[config.mk]
export PLATFORM = asap7
export DESIGN_NAME = regfile_wb_arbiter_flat
export DESIGN_NICKNAME = d
export VERILOG_FILES = /design/src/rtl/regfile_pkg.sv /design/src/rtl/regfile_wb_arbiter_if.sv /design/src/rtl/rr_arbiter2.sv /design/src/rtl/regfile_wb_arbiter.sv /design/src/flat_wrapper.sv
export SDC_FILE = /design/constraint.sdc
export NUM_CORES = 1
export LEC_CHECK = 0
export BUFFER_PORTS_ARGS = -buffer_cell BUFx2_ASAP7_75t_R
export CORE_AREA = 1 1 10.7 14.7
export CORNER = TC
export CTS_CLUSTER_SIZE = 24
export DETAILED_ROUTE_END_ITERATION = 16
export DIE_AREA = 0 0 11.7 15.7
export HOLD_SLACK_MARGIN = 5.0
export PLACE_DENSITY_LB_ADDON = 0.2
export SYNTH_ARGS = -nofsm -noshare
export SYNTH_HDL_FRONTEND = slang
export SYNTH_HIERARCHICAL = 1
export SYNTH_MINIMUM_KEEP_SIZE = 0
export SYNTH_SLANG_ARGS = --single-unit
[constraint.sdc]
# times in ps, capacitances in fF
create_clock -name clk -period 367 [get_ports clk]
set_clock_uncertainty 20 [all_clocks]
set_input_delay 73.4 -clock clk [delete_from_list [all_inputs] [get_ports clk]]
set_output_delay 73.4 -clock clk [all_outputs]
set_load 5 [all_outputs]
[src/rtl/regfile_pkg.sv]
// Shared types and sizes for the register-file write-back scheduler.
package regfile_pkg;

    localparam int DATA_W   = 32;
    localparam int ADDR_W   = 5;
    localparam int NUM_REGS = 2 ** ADDR_W;

    typedef enum logic {
        INIT,
        RUN
    } state_t;

endpackage

[src/rtl/regfile_wb_arbiter_if.sv]
// Write-back request bundle for the two requesters (ALU path and load/multi-cycle unit).
interface regfile_wb_arbiter_if #(
    parameter int DATA_W = regfile_pkg::DATA_W,
    parameter int ADDR_W = regfile_pkg::ADDR_W
);
    logic              req0_valid;
    logic [ADDR_W-1:0] req0_addr;
    logic [DATA_W-1:0] req0_data;
    logic              req0_ready;

    logic              req1_valid;
    logic [ADDR_W-1:0] req1_addr;
    logic [DATA_W-1:0] req1_data;
    logic              req1_ready;

    modport master (
        output req0_valid, req0_addr, req0_data,
        input  req0_ready,
        output req1_valid, req1_addr, req1_data,
        input  req1_ready
    );

    modport slave (
        input  req0_valid, req0_addr, req0_data,
        output req0_ready,
        input  req1_valid, req1_addr, req1_data,
        output req1_ready
    );
endinterface

[src/rtl/rr_arbiter2.sv]
// Two-way round-robin grant: a lone requester wins, a tie goes to the requester named by ptr.
module rr_arbiter2 (
    input  logic [1:0] valid,
    input  logic       ptr,
    output logic [1:0] grant,
    output logic       any
);
    for (genvar gi = 0; gi < 2; gi++) begin : g_grant
        assign grant[gi] = valid[gi] && (!valid[1-gi] || (ptr == 1'(gi)));
    end

    assign any = |valid;
endmodule

[src/rtl/regfile_wb_arbiter.sv]
// Drives the register file's single write port: zeroes x1..x31 after reset, then
// round-robins write-backs from the ALU and load/multi-cycle requesters.
module regfile_wb_arbiter #(
    parameter int DATA_W = regfile_pkg::DATA_W,
    parameter int ADDR_W = regfile_pkg::ADDR_W
) (
    input  logic              clk,
    input  logic              rst,
    regfile_wb_arbiter_if.slave req,
    output logic              WE3,
    output logic [ADDR_W-1:0] A3,
    output logic [DATA_W-1:0] WD3,
    output logic              init_busy
);
    import regfile_pkg::*;

    localparam logic [ADDR_W-1:0] LAST_REG = {ADDR_W{1'b1}};

    state_t            state_reg, state_next;
    logic [ADDR_W-1:0] cnt_reg, cnt_next;
    logic              ptr_reg, ptr_next;
    logic              we3_reg, we3_next;
    logic [ADDR_W-1:0] a3_reg, a3_next;
    logic [DATA_W-1:0] wd3_reg, wd3_next;

    logic [1:0]        valid;
    logic [1:0]        grant;
    logic              any;
    logic              run;
    logic              xfer;
    logic [ADDR_W-1:0] sel_addr;
    logic [DATA_W-1:0] sel_data;

    assign valid = {req.req1_valid, req.req0_valid};

    rr_arbiter2 u_arb (
        .valid (valid),
        .ptr   (ptr_reg),
        .grant (grant),
        .any   (any)
    );

    // rst gates the handshake combinationally so nothing is accepted in the reset cycle.
    assign run            = (state_reg == RUN) && !rst;
    assign req.req0_ready = run && grant[0];
    assign req.req1_ready = run && grant[1];
    assign init_busy      = !run;
    assign xfer           = run && any;

    assign sel_addr = grant[1] ? req.req1_addr : req.req0_addr;
    assign sel_data = grant[1] ? req.req1_data : req.req0_data;

    always_comb begin
        state_next = state_reg;
        cnt_next   = cnt_reg;
        ptr_next   = ptr_reg;
        we3_next   = 1'b0;
        a3_next    = a3_reg;
        wd3_next   = wd3_reg;
        case (state_reg)
            INIT: begin
                we3_next = 1'b1;
                a3_next  = cnt_reg;
                wd3_next = '0;
                cnt_next = cnt_reg + 1'b1;
                if (cnt_reg == LAST_REG) begin
                    state_next = RUN;
                end
            end
            RUN: begin
                if (xfer) begin
                    // Pointer moves to whoever lost, even for a discarded x0 write.
                    ptr_next = grant[0];
                    if (sel_addr != '0) begin
                        we3_next = 1'b1;
                        a3_next  = sel_addr;
                        wd3_next = sel_data;
                    end
                end
            end
            default: state_next = INIT;
        endcase
    end

    always_ff @(posedge clk) begin
        if (rst) begin
            state_reg <= INIT;
            cnt_reg   <= {{(ADDR_W-1){1'b0}}, 1'b1};
            ptr_reg   <= 1'b0;
            we3_reg   <= 1'b0;
            a3_reg    <= '0;
            wd3_reg   <= '0;
        end else begin
            state_reg <= state_next;
            cnt_reg   <= cnt_next;
            ptr_reg   <= ptr_next;
            we3_reg   <= we3_next;
            a3_reg    <= a3_next;
            wd3_reg   <= wd3_next;
        end
    end

    assign WE3 = we3_reg;
    assign A3  = a3_reg;
    assign WD3 = wd3_reg;
endmodule

[src/flat_wrapper.sv]
// flat-port wrapper written by rule: the top's interface ports become plain ports
module regfile_wb_arbiter_flat import regfile_pkg::*;
#(
    parameter int DATA_W = regfile_pkg::DATA_W,
    parameter int ADDR_W = regfile_pkg::ADDR_W
)
  (clk, rst, WE3, A3, WD3, init_busy, req_req0_valid, req_req0_addr, req_req0_data, req_req0_ready, req_req1_valid, req_req1_addr, req_req1_data, req_req1_ready);
  regfile_wb_arbiter_if #(.DATA_W(DATA_W), .ADDR_W(ADDR_W)) req_i ();
  input  logic clk;
  input  logic rst;
  output logic WE3;
  output logic [ADDR_W-1:0] A3;
  output logic [DATA_W-1:0] WD3;
  output logic init_busy;
  input wire logic [$bits(req_i.req0_valid)-1:0] req_req0_valid;
  input wire logic [$bits(req_i.req0_addr)-1:0] req_req0_addr;
  input wire logic [$bits(req_i.req0_data)-1:0] req_req0_data;
  output wire logic [$bits(req_i.req0_ready)-1:0] req_req0_ready;
  input wire logic [$bits(req_i.req1_valid)-1:0] req_req1_valid;
  input wire logic [$bits(req_i.req1_addr)-1:0] req_req1_addr;
  input wire logic [$bits(req_i.req1_data)-1:0] req_req1_data;
  output wire logic [$bits(req_i.req1_ready)-1:0] req_req1_ready;
  assign req_i.req0_valid = req_req0_valid;
  assign req_i.req0_addr = req_req0_addr;
  assign req_i.req0_data = req_req0_data;
  assign req_req0_ready = req_i.req0_ready;
  assign req_i.req1_valid = req_req1_valid;
  assign req_i.req1_addr = req_req1_addr;
  assign req_i.req1_data = req_req1_data;
  assign req_req1_ready = req_i.req1_ready;
  regfile_wb_arbiter #(.DATA_W(DATA_W), .ADDR_W(ADDR_W)) u_core (.clk(clk), .rst(rst), .req(req_i), .WE3(WE3), .A3(A3), .WD3(WD3), .init_busy(init_busy));
endmodule
==> run_results.csv, run 1 <==
group,metric,value,unit
yosys,synthesis.area,38.0,sq um
sta,whs,32.9,ps
critical_path,critPathArrivalTime,252,ps
yosys,synth_top_area_share,0.345,
cts,clockBufferDepth,2,
cts,clock-sinks,45,
cts,ctsRootBufferMaster,"BUFx4",
sta,max-slew-margin-rel,0.583,
floorplan,ioPinCount,119,
yosys,ys_seq_elements,45,
grt,grt_pass1_wl,1420,um
sta,finalWorstSetupSlack,21.7,ps
power_and_ir_drop,leakage,47.7,nW
final_layout,final_area,49.3,sq um
yosys,syn_inst,342,
yosys,synth_common_cells,"AO21x1 (64), INVx1 (47), DFFHQNx1 (45), AND3x1 (38)",
critical_path,crit_path_max_incr_delay,83,ps
cts,cts_made_buffers,5,
sta,slew_violations,0,
drt,ant_nets,0,
critical_path,critPathRequiredTime,274,ps
drt,via_count,3028,
critical_path,start_kind,"register",
drt,via_per_inst,5.48,
cts,cts_tree,"built",
floorplan,coreArea,130,sq um
drt,avgRoutedWirePerCell,1.64,um
power_and_ir_drop,vdd_ir_drop_max,2.04,mV
place,dp_hpwl,700,um
cts,clk_latency,58,ps
sta,hold_violations,0,
sta,period_minus_slack,345,ps
floorplan,die_h,15.7,um
place,place_area,48.1,sq um
yosys,synth_most_common_cell,"AO21x1",
drt,drt_iter0_drc,46,
cts,htreeDepth,2,
yosys,synth_warnings,34,
drt,drc,0,
critical_path,crit_slowest_cell,"DFFHQNx1",
final_layout,largest_register_ffs,32,
power_and_ir_drop,seqPwrFrac,0.493,
flow_run,cap_violations,0,
critical_path,path_class,"register to output port",
power_and_ir_drop,p_per_area,6100,mW/mm^2
sta,finalSetupViolCount,0,
grt,grt_usage,0.0602,
final_layout,antenna_cells,0,
final_layout,nets,530,
yosys,synth.net_count,420,
sta,finalCritPeriodShare,0.941,
grt,grt_max_degree,35,
power_and_ir_drop,p_sw,0.0739,mW
drt,finalWirelength,905,um
place,pre_cts_slack,29.4,ps
cts,clkTransAtPathRegs,27,ps
power_and_ir_drop,power.total,0.301,mW
critical_path,rr_startpoint,"u_core/state_reg",
floorplan,initial_core_util,0.291,
critical_path,crit_path_end_kind,"output port",
sta,rsz0062_at_grt,"false",
worst_hold_path,min_from,"rst",
place,dp_cells,545,
final_layout,finalCoreUtilization,0.378,
yosys,synth_top_area_cell,"DFFHQNx1",
grt,grt_pass1_vias,3118,
sta,worst_pin_slew,133,ps
drt,first_pass_iters,3,
yosys,synthTopCellsByArea,"DFFHQNx1 (35%), AO21x1 (15%), AND3x1 (8.7%)",
final_layout,fin_cells,553,
yosys,async_flop_share,0,
yosys,ys_seq_area_frac,0.345,
power_and_ir_drop,p_int,0.227,mW
worst_hold_path,hold_path_class,"primary input to register",
power_and_ir_drop,p_sw_frac,0.246,
place,place_congestion,0.536,
floorplan,die_x,11.7,um
yosys,synth.avg_cell_area,0.111,sq um
critical_path,cp_max_fo,15,
run_status,status,"finished clean",
final_layout,drive_above_1_share,0.430,
yosys,synth.distinct_cells,26,
power_and_ir_drop,pwr-share-clk,0.353,
critical_path,path_cells,"NOR2x2, AND2x2, BUFx2",
floorplan,die_area,184,sq um
sta,clock.fmax,2900,MHz
place,io_buffers,118,
critical_path,critPathLaunch,"u_core/state_reg",
sta,final.setup.tns,0,ps
cts,hold_buffers,0,
final_layout,area_growth,29.7,%
grt,grt-ovfl-total,0,
floorplan,rows,50,
power_and_ir_drop,power_frac_comb,0.154,
yosys,synth-main-ff-cell,"DFFHQNx1",
-- area by class of cell --
cell class | count | area [sq um]
fill | 737 | 81.2
inverter | 49 | 2.19
timing repair buffer | 130 | 9.71
clock inverter | 2 | 0.175
tap | 100 | 2.92
multi-input combinational | 221 | 20.3
sequential | 45 | 13.1
clock buffer | 6 | 0.948
-- worst paths after layout --
path	end	slack (ps)	cells after the start
hold reg to reg	u_core/A3[1]	43	2
setup / recovery	req_req0_ready	22	3
hold / removal	u_core/state_reg	33	3
setup reg to reg	u_core/WD3[24]	57	6
-- power by group through the flow --
stage / Combinational (mW) / Clock [mW] / Sequential (mW)
finish: 0.0463 / 0.106 / 0.148
global route: 0.0488 / 0.112 / 0.148
CTS: 0.0468 / 0.109 / 0.148
detailed placement: 0.0467 / 0 / 0.154
global placement: 0.0466 / 0 / 0.154
floorplan: 0.0293 / 0 / 0.154
-- timing repair --
item / CTS / global route
endpoints found under the setup margin: 1 / 0
setup buffers: 0 / 0
gates resized for setup: 1 / 0
hold endpoints to repair: 0 / 0
-- layer usage --
| metal | share of wire | vias to the layer above | GRT usage | wire (um) |
|---|---|---|---|---|
| M6 | 0 | 0 | 0 | 0 |
| M4 | 0.10 | 57 | 0.0281 | 95 |
| M1 | - | 1316 | - | - |
| M7 | 0 | - | 0 | 0 |
| M5 | 0.061 | 0 | 0.0261 | 55 |
| M3 | 0.47 | 165 | 0.122 | 429 |
| M2 | 0.36 | 1490 | 0.118 | 326 |
-- worst max-delay path, delay by kind of cell, from the launching register on --
kind | cells | cell delay [ps]
flip-flops | 1 | 83
buffers and inverters | 1 | 27
AND/OR/NAND/NOR | 2 | 79
-- cell usage in the layout, fill, tap and decap left out, drive strengths merged --
master,count
AND2,36
OA21,1
OR2,2
INV,51
AO21,71
XOR2,2
OAI21,3
AOI22,1
AND3,38
NOR2,36
OA211,6
OR4,1
AO22,1
NAND2,11
BUF,136
AOI21,5
DFFHQN,45
OR5,2
OR3,5
-- kinds of logic (layout without fill, tap and decap cells) --
| group | Yosys count | in the layout | share of synthesized area |
|---|---|---|---|
| and+or+nand+nor | 131 | 131 | 0.304 |
| AOI/OAI and AO/OA | 88 | 88 | 0.219 |
| buffers and inverters | 76 | 187 | 0.123 |
| DFF | 45 | 45 | 0.345 |
| xor gates and xnor gates | 2 | 2 | 0.00844 |
No activity file was read; power rests on OpenSTA's default activity.
==> run 2: changes to the inputs <==
CAP_MARGIN = 20   (was default)
CORE_AREA = 1 1 9.8 13.5   (was 1 1 10.7 14.7)
DIE_AREA = 0 0 10.8 14.5   (was 0 0 11.7 15.7)
==> run_results.csv, run 2 (synthesized netlist as in run 1, its figures left out) <==
group,metric,value,unit
grt,grt_pass1_wl,1430,um
grt,globalRoutem4Util,0.0392,
drt,via_count,3040,
drt,avgRoutedWirePerCell,1.63,um
run_status,status,"finished clean",
cts,cts_tree,"built",
critical_path,crit_slowest_cell,"DFFHQNx1",
cts,clock-sinks,45,
final_layout,final_area,48.6,sq um
place,dp_hpwl,681,um
sta,finalWorstSetupSlack,25.7,ps
critical_path,crit_path_end_kind,"output port",
grt,grt_pass1_vias,3167,
floorplan,rows,46,
drt,wl_m2,318,um
sta,worst_pin_slew,148,ps
critical_path,critPathArrivalTime,248,ps
floorplan,die_x,10.8,um
final_layout,antenna_cells,0,
cts,clkTransAtPathRegs,24,ps
flow_run,cap_violations,0,
final_layout,nets,530,
cts,cts_setup_buffers,0,
place,io_buffers,118,
final_layout,largest_register_ffs,32,
floorplan,coreArea,109,sq um
final_layout,mostFrequentLayoutCell,"BUFx2",
critical_path,path_cells,"INVx1, OA21x2, BUFx3, AND2x2, BUFx2",
drt,finalWirelength,891,um
sta,slew_violations,0,
grt,top_usage_layer,"M3",
grt,grt-ovfl-total,0,
place,place_area,47.9,sq um
critical_path,crit_path_max_incr_delay,53,ps
critical_path,start_kind,"register",
cts,cts_made_buffers,5,
place,place_congestion,0.563,
floorplan,die_area,157,sq um
cts,ctsRootBufferMaster,"BUFx4",
grt,grtUsagem2,0.139,
drt,via_per_inst,5.58,
drt,drt_iter0_drc,68,
final_layout,area_growth,27.9,%
grt,grt_max_degree,39,
sta,finalSetupViolCount,0,
sta,final.setup.tns,0,ps
cts,clk_latency,57,ps
floorplan,die_h,14.5,um
critical_path,path_class,"register to output port",
grt,m3_usage,0.145,
floorplan,ioPinCount,119,
power_and_ir_drop,vdd_ir_drop_max,1.86,mV
floorplan,initial_core_util,0.350,
cts,hold_buffers,0,
sta,finalCritPeriodShare,0.930,
sta,clock.fmax,2930,MHz
final_layout,n_fill_cell,630,
worst_hold_path,hold_path_class,"primary input to register",
final_layout,final_cell_mix,"BUFx2 (119), AO21x1 (64), INVx1 (47)",
sta,rsz0062_at_grt,"false",
cts,htreeDepth,2,
place,pre_cts_slack,30.6,ps
drt,dr_wl_m4,98,um
drt,first_pass_iters,3,
power_and_ir_drop,leakage,46.9,nW
critical_path,critPathRequiredTime,274,ps
power_and_ir_drop,p_per_area,5660,mW/mm^2
power_and_ir_drop,power.total,0.275,mW
grt,grt_usage,0.0722,
sta,hold_violations,0,
final_layout,drive_above_1_share,0.428,
drt,ant_nets,0,
cts,post_cts_resized,0,
sta,period_minus_slack,341,ps
cts,clockBufferDepth,2,
critical_path,cp_max_fo,13,
sta,max-slew-margin-rel,0.539,
drt,drc,0,
drt,route.m3.wl,419,um
run 2: cell count changes in the layout (fill, tap and decap cells not counted):
cell	previous run	this run
INVx5	1	0
BUFx2	118	119
BUFx6f	1	0
BUFx3	11	12
NOR2x2	1	0
BUFx4f	0	1
NOR2x1	35	36
BUFx24	1	0
run 2: worst max-delay path: cells and delay by family (launching register included):
family	cells	cell delay, ps
flip-flops	1	53
AND/OR/NAND/NOR	1	26
buffers and inverters	3	74
AO/OA/AOI/OAI	1	36
run 2: metrics by stage:
step                      std cells  hold slack, ps  utilization
final                           545            29.5        0.448
after global routing            545            29.2        0.448
after CTS                       545            29.4        0.448
after detailed placement        537            43.2        0.440
after global placement          537            44.2        0.440
after floorplan                 342            40.1            -
run 2: final cells by class:
cell class | count | area (sq um) | share of cell area
Multi-Input combinational cell | 221 | 20.2 | 0.416
Clock inverter | 1 | 0.0729 | 0.00150
Tap cell | 92 | 2.68 | 0.0552
Timing Repair Buffer | 130 | 9.65 | 0.199
Clock buffer | 7 | 0.700 | 0.0144
Inverter | 49 | 2.19 | 0.0450
Sequential cell | 45 | 13.1 | 0.270
run 2: routing by layer:
metal / part of all wire / vias up
M7: 0 / -
M4: 0.11 / 57
M6: 0 / 0
M3: 0.47 / 172
M2: 0.36 / 1495
M1: - / 1316
M5: 0.061 / 0
run 2: final timing paths:
check / start / endpoint / slack [ps] / depth (start not counted)
max reg2reg: u_core/ptr_reg / u_core/WD3[0] / 70 / 8
min: rst / u_core/A3[0] / 29 / 3
min reg2reg: u_core/A3[0] / u_core/A3[0] / 44 / 2
max: u_core/ptr_reg / req_req1_ready / 26 / 5
run 2: power by group:
| part | switching (mW) | internal, mW | total, mW |
|---|---|---|---|
| combinational | 0.0203 | 0.0258 | 0.0461 |
| clock | 0.0473 | 0.0335 | 0.0808 |
| sequential | 0.00201 | 0.146 | 0.148 |
| total | 0.0696 | 0.206 | 0.275 |
==> run 3: changes to the inputs <==
BUFFER_PORTS_ARGS = default   (was -buffer_cell BUFx2_ASAP7_75t_R)
CTS_CLUSTER_DIAMETER = 25   (was default)
DONT_BUFFER_PORTS = 1   (was default)
==> run_results.csv, run 3 (synthesized netlist as in run 1, its figures left out) <==
group,metric,value,unit
cts,cts_tree,"built",
place,io_buffers,0,
critical_path,critPathArrivalTime,226,ps
cts,htreeDepth,2,
sta,period_minus_slack,319,ps
drt,ant_nets,0,
final_layout,largest_register_ffs,32,
sta,slew_violations,0,
sta,final.setup.tns,0,ps
final_layout,drive_above_1_share,0.229,
final_layout,n_fill_cell,593,
floorplan,ioPinCount,119,
power_and_ir_drop,vdd_ir_drop_max,1.44,mV
place,place_congestion,0.542,
critical_path,start_kind,"register",
cts,clock-sinks,45,
drt,drc,0,
grt,grt_pass1_vias,2663,
final_layout,multiInputGateArea,20.2,sq um
flow_run,cap_violations,0,
critical_path,crit_path_end_kind,"output port",
run_status,status,"finished clean",
drt,via_per_inst,6.21,
grt,grt_pass1_wl,1290,um
drt,finalWirelength,850,um
critical_path,cp_max_fo,12,
worst_hold_path,hold_path_class,"primary input to register",
sta,whs,9.35,ps
critical_path,path_class,"register to output port",
cts,cts_made_buffers,5,
floorplan,die_h,14.5,um
power_and_ir_drop,leakage,36.7,nW
cts,ctsRootBufferMaster,"BUFx4",
drt,first_pass_iters,3,
power_and_ir_drop,power.total,0.261,mW
cts,clkTransAtPathRegs,25,ps
grt,grt_max_degree,43,
sta,rsz0062_at_grt,"false",
floorplan,die_area,157,sq um
final_layout,nets,414,
worst_hold_path,min_from,"rst",
sta,worst_pin_slew,82.2,ps
final_layout,final_cell_mix,"AO21x1 (64), INVx1 (47), DFFHQNx1 (45)",
critical_path,rr_startpoint,"u_core/ptr_reg",
sta,hold_violations,0,
power_and_ir_drop,p_per_area,6500,mW/mm^2
floorplan,rows,46,
drt,via_count,2656,
floorplan,initial_core_util,0.350,
cts,cts_setup_buffers,0,
place,dp_hpwl,622,um
floorplan,die_x,10.8,um
floorplan,coreArea,109,sq um
critical_path,critPathLaunch,"u_core/ptr_reg",
critical_path,critPathRequiredTime,274,ps
grt,globalRoutem4Util,0.0429,
drt,avgRoutedWirePerCell,1.99,um
grt,grtUsagem2,0.128,
sta,finalCritPeriodShare,0.869,
final_layout,finalCoreUtilization,0.370,
grt,top_usage_layer,"M2",
cts,clockBufferDepth,2,
final_layout,fin_cells,428,
final_layout,regArea,13.1,sq um
place,dp_cells,419,
final_layout,antenna_cells,0,
sta,max-slew-margin-rel,0.743,
drt,drt_iter0_drc,29,
cts,clk_latency,58,ps
sta,finalSetupViolCount,0,
grt,m3_usage,0.125,
cts,post_cts_resized,0,
grt,grt-ovfl-total,0,
grt,grt_usage,0.0665,
final_layout,area_growth,5.67,%
final_layout,mostFrequentLayoutCell,"AO21x1",
sta,clock.fmax,3140,MHz
## run 3: cell types whose count changed in the layout (fill, tap and decap cells not counted)
cell	before	now
BUFx2	119	2
BUFx10	0	1
BUFx4f	1	0
## run 3: critical path: stages, from the launching register on
cell and delay [ps]:
DFFHQNx1 51, INVx1 18, OA21x2 34, BUFx3 30, AND2x2 33
## run 3: final cells by class
class,count,area share
multi-input cells,221,0.503
clock buffers,6,0.0178
flip-flops and latches,45,0.327
repair buffers,14,0.0298
clock inverters,1,0.00181
inverters,49,0.0544
well taps,92,0.0668
## run 3: stage by stage
step,setup slack [ps],cell area [sq um]
2_1_floorplan,46.8,38.0
3_5_place_dp,52.3,39.2
3_3_place_gp,56.6,39.2
5_1_grt,34.3,40.2
6_report,48.1,40.2
4_1_cts,44.3,40.1
## run 3: what timing repair did
item	CTS	global route
setup endpoints to repair	0	0
hold endpoints to repair	1	9
hold buffers	1	1
## run 3: path summary, 6_finish.rpt
| check | end | slack, ps | cells past startpoint |
|---|---|---|---|
| worst min register to register | u_core/A3[0] | 44 | 2 |
| worst max register to register | u_core/WD3[2] | 70 | 8 |
| worst min-delay path | u_core/WD3[28] | 9 | 2 |
| worst max-delay path | req_req1_ready | 48 | 4 |
## run 3: report_power, final
| part | switching [mW] | leakage (nW) | internal [mW] |
|---|---|---|---|
| clock network | 0.0473 | 0.981 | 0.0374 |
| registers | 0.00203 | 9.89 | 0.146 |
| logic | 0.0136 | 25.8 | 0.0146 |
| total | 0.0629 | 36.7 | 0.198 |
## run 3: routing by layer
metal / share of wire / wire length (um) / vias to the layer above
M2: 0.35 / 301 / 1347
M3: 0.44 / 370 / 169
M5: 0.074 / 63 / 0
M1: - / - / 1083
M7: 0 / 0 / -
M6: 0 / 0 / 0
M4: 0.13 / 114 / 57
